**src/rtl/mips_if_pkg.sv**
```systemverilog
// mips_if_pkg: shared fetch-stage constants and the fetch-buffer entry type
package mips_if_pkg;
  localparam int PC_W = 10;
  localparam logic [PC_W-1:0] RESET_PC = 10'h000;
  localparam logic [31:0] NOP_INSTR = 32'h0;
  typedef struct packed {
    logic [31:0] instr;
    logic [PC_W-1:0] pc_plus4;
  } fetch_entry_t;
endpackage

```
**src/rtl/if_fetch_fifo.sv**
```systemverilog
// if_fetch_fifo: synchronous fetch buffer with push/pop/flush and an occupancy count
module if_fetch_fifo
  import mips_if_pkg::*;
#(
  parameter int DEPTH = 2
) (
  input  logic clk,
  input  logic reset,
  input  logic push,
  input  logic pop,
  input  logic flush,
  input  fetch_entry_t wdata,
  output fetch_entry_t rdata,
  output logic [$clog2(DEPTH):0] count
);
  localparam int AW = $clog2(DEPTH);
  fetch_entry_t mem [DEPTH];
  logic [AW-1:0] rd, wr;
  assign rdata = mem[rd];
  always_ff @(posedge clk or negedge reset)
    if (!reset) begin
      rd <= '0;
      wr <= '0;
      count <= '0;
    end else if (flush) begin
      rd <= '0;
      wr <= '0;
      count <= '0;
    end else begin
      if (push) wr <= wr + AW'(1);
      if (pop) rd <= rd + AW'(1);
      count <= count + (AW + 1)'(push) - (AW + 1)'(pop);
    end
  always_ff @(posedge clk)
    if (push && !flush) mem[wr] <= wdata;
endmodule

```
**src/rtl/if_fetch_unit.sv**
```systemverilog
// if_fetch_unit: PC, credit-limited imem fetch, redirect/discard and IF/ID register; IF_FETCH_STATS_EN adds counters
module if_fetch_unit
  import mips_if_pkg::*;
#(
  parameter int FIFO_DEPTH = 2
) (
  input  logic clk,
  input  logic reset,
  input  logic id_stall,
  input  logic branch_taken,
  input  logic [PC_W-1:0] branch_address,
  input  logic jump,
  input  logic [PC_W-1:0] jump_address,
  output logic imem_req,
  output logic [PC_W-1:0] imem_addr,
  input  logic imem_ready,
  input  logic imem_rvalid,
  input  logic [31:0] imem_rdata,
  output logic [31:0] instr,
  output logic [PC_W-1:0] pc_plus4,
  output logic if_valid,
  output logic control_hazard
`ifdef IF_FETCH_STATS_EN
  ,
  output logic [31:0] fetch_count,
  output logic [15:0] redirect_count
`endif
);
  localparam int CW = $clog2(FIFO_DEPTH) + 1;
  logic [PC_W-1:0] fetch_pc, resp_pc, target;
  logic [CW-1:0] outstanding, discard, occ, out_nx;
  logic accept, push, pop;
  fetch_entry_t head, entry;
  if_fetch_fifo #(.DEPTH(FIFO_DEPTH)) u_fifo (
    .clk(clk),
    .reset(reset),
    .push(push),
    .pop(pop),
    .flush(control_hazard),
    .wdata(entry),
    .rdata(head),
    .count(occ)
  );
  always_comb begin
    control_hazard = (jump | branch_taken) & !id_stall;
    target = jump ? jump_address : branch_address;
    imem_req = reset && !control_hazard && (int'(outstanding) + int'(occ) < FIFO_DEPTH);
    imem_addr = fetch_pc;
    accept = imem_req & imem_ready;
    push = imem_rvalid & !control_hazard & (discard == '0);
    pop = !id_stall & !control_hazard & (occ != '0);
    out_nx = outstanding + CW'(accept) - CW'(imem_rvalid);
    entry = '{instr: imem_rdata, pc_plus4: resp_pc + PC_W'(4)};
  end
  // resp_pc tracks the address of the next kept response: fetches are sequential between redirects
  always_ff @(posedge clk or negedge reset)
    if (!reset) begin
      fetch_pc <= RESET_PC;
      resp_pc <= RESET_PC;
      outstanding <= '0;
      discard <= '0;
      instr <= NOP_INSTR;
      pc_plus4 <= '0;
      if_valid <= 1'b0;
    end else begin
      outstanding <= out_nx;
      if (control_hazard) begin
        fetch_pc <= target;
        resp_pc <= target;
        discard <= out_nx;
      end else begin
        if (accept) fetch_pc <= fetch_pc + PC_W'(4);
        if (push) resp_pc <= resp_pc + PC_W'(4);
        if (imem_rvalid && discard != '0) discard <= discard - CW'(1);
      end
      if (!id_stall) begin
        instr <= pop ? head.instr : NOP_INSTR;
        if_valid <= pop;
        if (pop) pc_plus4 <= head.pc_plus4;
      end
    end
`ifdef IF_FETCH_STATS_EN
  always_ff @(posedge clk or negedge reset)
    if (!reset) begin
      fetch_count <= '0;
      redirect_count <= '0;
    end else begin
      if (pop) fetch_count <= fetch_count + 32'd1;
      if (control_hazard) redirect_count <= redirect_count + 16'd1;
    end
`endif
endmodule
```
**config.mk**
```make
export PLATFORM = asap7
export DESIGN_NAME = if_fetch_unit
export DESIGN_NICKNAME = d
export VERILOG_FILES = /design/src/rtl/mips_if_pkg.sv /design/src/rtl/if_fetch_fifo.sv /design/src/rtl/if_fetch_unit.sv
export SDC_FILE = /design/constraint.sdc
export NUM_CORES = 1
export LEC_CHECK = 0
export BUFFER_PORTS_ARGS = -buffer_cell BUFx2_ASAP7_75t_R
export CORE_MARGIN = 1.5
export CORE_UTILIZATION = 58
export CORNER = TC
export CTS_CLUSTER_SIZE = 14
export DETAILED_ROUTE_END_ITERATION = 16
export PLACE_DENSITY = 0.85
export SLEW_MARGIN = 20
export SYNTH_ARGS = -nofsm -noshare
export SYNTH_HDL_FRONTEND = slang
export SYNTH_SLANG_ARGS = --single-unit
```
**constraint.sdc**
```tcl
# times in ps, capacitances in fF
create_clock -name clk -period 280 [get_ports clk]
set_input_delay 56 -clock clk [delete_from_list [all_inputs] [get_ports clk]]
set_output_delay 56 -clock clk [all_outputs]
set_load 0.5 [all_outputs]
```
==> reports/metrics.yaml, run 1 <==
outcome:
  status: "complete, but fails checks"
  violations: "negative setup slack"
synthesis:
  yosysTopAreaCellShare_pct: 25.6
  ys_top_cells_by_area: "DFFASRHQNx1 (26%), DFFHQNx1 (24%), AO21x1 (9.8%)"
  yosysTopAreaCell: "DFFASRHQNx1"
  syn_avg_cell_area_um2: 0.142
  synthFlopType: "DFFHQNx1"
  ys_ff_latch: 153
  synth-seq-area-share_pct: 49.6
  synthCells: 717
  synth_cell_types: 33
  synthArstFlopShare_pct: 45.1
  synth_area_um2: 102
  synth.yosys.warnings: 1
sta:
  fin_crit_sh_pct: 105
  setup_slack_ps: -14.4
  setup_violations: 1
  worst_pin_slew_ps: 125
  max_freq_ghz: 3.40
  rsz0062_at_grt: "true"
  hold_viol_final: 0
  max_slew_margin_pct: 61.0
  drv_slew: 0
  fin_skew_ps: 5.68
  min_period_ps: 294
clock_tree:
  clockBufferDepth: 2
  htreeDepth: 4
  clock_sinks: 153
  root_buffer: "BUFx4"
  cts.clk_slew.worst_paths_ps: 16
  cts_buffers: 17
  cts_tree: "built"
  insertion_delay_ps: 84
setup_path:
  r2r_end: "resp_pc[9]"
  crit_fanout: 5
  r2r_cells: 4
  worstSetupEndpointType: "output pin"
  start_kind: "flip-flop"
  r2r_slack_ps: 30
  timing.rr.start: "resp_pc[5]"
  critPathRequiredTime_ps: 224
  critical_path_arrival_ps: 238
  worst-setup-path-type: "flip-flop to output pin"
grt:
  overflow: 0
  grt_pass1_vias: 6417
  grt_max_degree: 70
  grt_first_pass_wirelength_mm: 3.08
  grt_usage_pct: 8.89
finish:
  nets: 989
  n_antenna_cell: 0
  drive_above_1_share_pct: 31.3
  final_common_cell: "BUFx2"
  area_growth_pct: 20.3
  final_cell_mix: "BUFx2 (146), AO21x1 (114), DFFHQNx1 (84), NAND2x1 (83), NOR2x1 (82)"
  layoutNonFillerInstCount: 1039
power:
  vdd_ir_drop_max_mv: 7.84
  power.density_nw_per_um2: 22700
  power.total_mw: 2.78
  p_leak_nw: 94.4
floorplan:
  num_rows: 48
  start_util_pct: 59.5
  chipHeight_um: 16.3
  coreArea_um2: 171
  ioPinCount: 114
  die_w_um: 16.3
  die-area_um2: 265
routing:
  vias: 6942
  drt-total-wl_mm: 1.92
  drt_first_pass_iters: 4
  drtIter0Drc: 178
  drc: 0
  viasPerCell: 6.68
  wl_per_cell_um: 1.85
  ant_nets: 0
placement:
  gp_congestion: 0.538
  dp_cells: 972
  dpl.hpwl_mm: 1.33
  io_buffer_count: 113
hold_path:
  min_path_type: "input port to async pin"
run:
  maxCapViolations: 0
[stage by stage]
step                      setup WS [ps]  hold slack, ps  instance area (um^2)  util [%]  TNS (ps)
after global placement             19.3            51.6                   113      66.2         0
final                             -14.4            9.73                   123      71.6     -14.4
after detailed placement           17.5            52.1                   113      66.2         0
after floorplan                    24.3            34.8                   105         -         0
after CTS                         -13.7            7.89                   123      71.6     -13.7
after global routing              -22.8            5.72                   123      71.6     -22.8
[metal layers]
layer | vias to the layer above | track usage (%) | routed length (um)
M1 | 2712 | - | -
M2 | 3741 | 20.4 | 716
M3 | 423 | 17.6 | 925
M4 | 66 | 2.90 | 219
M5 | 0 | 2.47 | 55
M6 | 0 | 0 | 0
M7 | - | 0 | 0
[logic make-up (layout without fill, tap and decap cells)]
group / count (synthesis) / after routing / synth area share, %
AOI/OAI and AO/OA: 192 / 192 / 18.7
xor gates and xnor gates: 18 / 18 / 2.84
buffers and inverters: 120 / 278 / 8.45
DFF: 153 / 153 / 49.6
other: 1 / 69 / 0.0428
and+or+nand+nor: 233 / 233 / 20.4
[worst max-delay path: stages (launching register included)]
cell         delay, ps
DFFASRHQNx1         66
AND3x2              29
OA211x2             39
BUFx2               20
[cell usage after synthesis (9+ instances only)]
library cell	instances
BUFx2	24
OR3x1	9
INVx1	72
XNOR2x2	12
OA21x2	22
NAND2x1	83
DFFASRHQNx1	69
NOR2x1	82
AND2x2	34
AO21x1	114
AO32x1	32
BUFx3	12
DFFHQNx1	84
[layout make-up]
class	count	area (um^2)
sequential	153	50.7
fill	850	48.7
multi-input combinational	443	42.8
timing repair buffer	174	13.7
clock buffer	26	6.07
inverter	72	3.16
tie	69	3.02
tap	96	2.80
clock inverter	6	0.642
[worst max path at each step]
| stage | slack [ps] | cells after the start | from | to |
|---|---|---|---|---|
| after CTS | -14 | 3 | u_fifo.count[1] | imem_req |
| after global placement | 19 | 6 | id_stall | imem_req |
| after floorplan | 24 | 7 | discard[0] | u_fifo.mem[0][0] |
| final | -14 | 3 | u_fifo.count[1] | imem_req |
| after global routing | -23 | 3 | u_fifo.count[1] | imem_req |
| after detailed placement | 18 | 6 | id_stall | imem_req |
[state kept, by name, indices dropped and copies added (netlist names)]
| signal | cells |
|---|---|
| imem_addr | 10 |
| outstanding | 2 |
| u_fifo.wr | 1 |
| resp_pc | 8 |
| pc_plus4 | 10 |
| u_fifo.count | 2 |
| instr | 32 |
| u_fifo.mem | 84 |
| u_fifo.rd | 1 |
| if_valid | 1 |
| discard | 2 |
[where the power goes]
part           internal [mW]  switching (mW)  total (mW)
Sequential              1.01           0.185        1.19
Combinational          0.477           0.376       0.853
Clock                  0.472           0.266       0.738
Total                   1.96           0.827        2.78
[timing repair]
action                     in CTS  in global routing
resized for setup               1                  0
setup buffers                   3                  0
hold endpoints to repair       64                  0
setup endpoints to repair       1                  1
hold buffers                   32                  0
(Power assumes the default switching activity.)
==> run 2, diff against run 1 <==
Settings changed: ABC_AREA set to 1.
==> run 2 against run 1 <==
- the run still ends with negative setup slack unresolved
- maximum frequency grew 1.7%
- worst hold slack lost 3.8 ps
- cell count grew 3.6%
- via count grew 1.5%
- non-clock buffer count grew 14
- count of clock-buffer cells in the layout is the same
- clock skew grew 0.21 ps
- critical path type unchanged
==> reports/metrics.yaml, run 2 <==
outcome:
  status: "complete, but fails checks"  # unchanged
  violations: "negative setup slack"  # unchanged
floorplan:
  ioPinCount: 114  # unchanged
  die-area_um2: 265  # about the same
  start_util_pct: 59.6  # was 59.5%
  die_w_um: 16.3  # about the same
  chipHeight_um: 16.3  # about the same
  coreArea_um2: 171  # unchanged
  num_rows: 48  # unchanged
clock_tree:
  cts.clk_slew.worst_paths_ps: 16  # about the same
  htreeDepth: 4  # unchanged
  cts_buffers: 17  # unchanged
  clock_sinks: 153  # unchanged
  clockBufferDepth: 2  # unchanged
  insertion_delay_ps: 83  # was 84 ps
  cts_tree: "built"  # unchanged
  root_buffer: "BUFx4"  # unchanged
synthesis:
  synth.yosys.warnings: 1  # unchanged
  synthArstFlopShare_pct: 45.1  # unchanged
  synth_cell_types: 33  # unchanged
  synthCells: 735  # was 717
  synth-seq-area-share_pct: 49.5  # was 49.6%
  yosysTopAreaCellShare_pct: 25.6  # about the same
  syn_avg_cell_area_um2: 0.139  # was 0.142 um^2
  ys_ff_latch: 153  # unchanged
  synthTopCellsByCount: "AO21x1 (131), NOR2x1 (95), INVx1 (90), DFFHQNx1 (84), NAND2x1 (72)"  # was AO21x1 (114), DFFHQNx1 (84), NAND2x1 (83), NOR2x1 (82), INVx1 (72)
  synthFlopType: "DFFHQNx1"  # unchanged
  synth_area_um2: 102  # about the same
  ys_top_cells_by_area: "DFFASRHQNx1 (26%), DFFHQNx1 (24%), AO21x1 (11%)"  # was DFFASRHQNx1 (26%), DFFHQNx1 (24%), AO21x1 (9.8%)
  synth_most_common_cell: "AO21x1"  # unchanged
  yosysTopAreaCell: "DFFASRHQNx1"  # unchanged
routing:
  m2Wirelength_um: 697  # was 716 um
  drt_first_pass_iters: 4  # unchanged
  m3RoutedLength_um: 969  # was 925 um
  vias: 7049  # was 6942
  viasPerCell: 6.55  # was 6.68
  ant_nets: 0  # unchanged
  drt-total-wl_mm: 1.99  # was 1.92 mm
  wl_per_cell_um: 1.85  # about the same
  drtIter0Drc: 172  # was 178
  drc: 0  # unchanged
  wl_m4_um: 240  # was 219 um
setup_path:
  start_kind: "flip-flop"  # unchanged
  worst-setup-path-type: "flip-flop to output pin"  # unchanged
  critPathRequiredTime_ps: 224  # about the same
  worstPathCellList: "INVx2, AOI21x1, INVx2, NOR2x2, BUFx3"  # was AND3x2, OA211x2, BUFx2
  cpMaxStageDelayCell: "DFFASRHQNx1"  # unchanged
  crit_fanout: 3  # was 5
  critical_path.max_stage_delay_ps: 72  # was 66 ps
  crit_path_frequent_cell: "INVx2"
  critical_path_arrival_ps: 234  # was 238 ps
  worstSetupEndpointType: "output pin"  # unchanged
sta:
  setup_slack_ps: -9.50  # was -14.4 ps
  max_slew_margin_pct: 58.6  # was 61.0%
  max_freq_ghz: 3.45  # was 3.40 GHz
  fin_hold_ws_ps: 5.95  # was 9.73 ps
  fin_skew_ps: 5.89  # was 5.68 ps
  rsz0062_at_grt: "true"  # unchanged
  hold_viol_final: 0  # unchanged
  drv_slew: 0  # unchanged
  setup_violations: 1  # unchanged
  min_period_ps: 289  # was 294 ps
  fin_crit_sh_pct: 103  # was 105%
  worst_pin_slew_ps: 132  # was 125 ps
  tns_ps: -9.50  # was -14.4 ps
finish:
  final_common_cell: "BUFx2"  # unchanged
  top_regs: "u_fifo.mem x84, instr x32"  # unchanged
  n_antenna_cell: 0  # unchanged
  area_growth_pct: 22.0  # was 20.3%
  final_cell_mix: "BUFx2 (146), AO21x1 (131), NOR2x1 (95), INVx1 (85), DFFHQNx1 (84)"  # was BUFx2 (146), AO21x1 (114), DFFHQNx1 (84), NAND2x1 (83), NOR2x1 (82)
  final_cell_area_um2: 125  # was 123 um^2
  nets: 1026  # was 989
  largest_reg_flops: 84  # unchanged
  drive_above_1_share_pct: 30.5  # was 31.3%
  layoutNonFillerInstCount: 1076  # was 1039
  utilization_pct: 72.7  # was 71.6%
  top_register: "u_fifo.mem"  # unchanged
hold_path:
  min_path_type: "input port to async pin"  # unchanged
grt:
  overflow: 0  # unchanged
  grt_usage_pct: 9.19  # was 8.89%
  grt_max_degree: 70  # unchanged
  grt_first_pass_wirelength_mm: 3.19  # was 3.08 mm
  grt_pass1_vias: 6609  # was 6417
power:
  p_comb_share_pct: 31.4  # was 30.6%
  vdd_ir_drop_max_mv: 8.15  # was 7.84 mV
  power.total_mw: 2.69  # was 2.78 mW
  internal_power_mw: 1.87  # was 1.96 mW
  switching_power_mw: 0.820  # was 0.827 mW
  power.density_nw_per_um2: 21600  # was 22700 nW/um^2
  p_seq_share_pct: 43.9  # was 42.8%
  p_clk_share_pct: 24.7  # was 26.5%
  p_leak_nw: 98.2  # was 94.4 nW
  switching_share_pct: 30.5  # was 29.7%
placement:
  gp_congestion: 0.556  # was 0.538
  dp_cells: 1004  # was 972
  dpl.hpwl_mm: 1.39  # was 1.33 mm
  place_ws_ps: 0.154  # was 17.5 ps
  placed_area_um2: 116  # was 113 um^2
  io_buffer_count: 113  # unchanged
run:
  maxCapViolations: 0  # unchanged
-- run 2: power by group through the flow --
stage,clock [mW],sequential (mW),combinational [mW]
after global placement,0,1.20,0.796
after global routing,0.686,1.20,0.892
after floorplan,0,1.18,0.686
after detailed placement,0,1.20,0.808
final,0.664,1.18,0.845
after CTS,0.666,1.18,0.835
-- run 2: final cells by class --
class | instances | area [um^2]
repair buffers | 188 | 15.3
multi-input cells | 444 | 42.7
clock buffers | 26 | 5.44
fillers | 835 | 46.7
tie cells | 69 | 3.02
clock inverters | 6 | 0.510
inverters | 94 | 4.27
flip-flops and latches | 153 | 50.7
well taps | 96 | 2.80
-- run 2: per-layer routing --
layer | share of wire, % | up-vias | GRT usage (%)
M2 | 35 | 3728 | 20.6
M5 | 4.0 | 0 | 3.05
M1 | - | 2770 | -
M6 | 0 | 0 | 0
M3 | 49 | 485 | 18.5
M4 | 12 | 66 | 2.64
M7 | 0 | - | 0
-- run 2: critical path, delay by kind of cell (launching register included) --
kind | cells | cell delay, ps
AOI/OAI and AO/OA | 1 | 15
DFF | 1 | 72
buffers and inverters | 3 | 49
and+or+nand+nor | 1 | 13
-- run 2: worst paths after layout --
check                           slack [ps]                 to       startpoint  cells past startpoint
min in group clk                        11  u_fifo.mem[0][23]   imem_rdata[13]                      3
worst max register to register           8         discard[0]  u_fifo.count[0]                     10
worst min-delay path                     6          instr[26]            reset                      2
max in group asynchronous              223       imem_addr[9]            reset                      2
worst min register to register          62       imem_addr[9]     imem_addr[9]                      1
worst max-delay path                    -9           imem_req  u_fifo.count[0]                      5
-- run 2: cell families after synthesis --
group           count (synthesis)  share of synthesized area (%)
buf+inv                       137                           8.74
xor+xnor                       12                           1.88
flops                         153                           49.5
other cells                     1                         0.0428
compound gates                207                           19.9
simple gates                  225                           19.9
-- run 2: timing repair --
item	CTS	global route
setup buffers	6	3
gates resized for setup	3	3
hold buffers	32	0
pin swaps	1	2
endpoints found under the setup margin	1	5
hold endpoints to repair	58	0
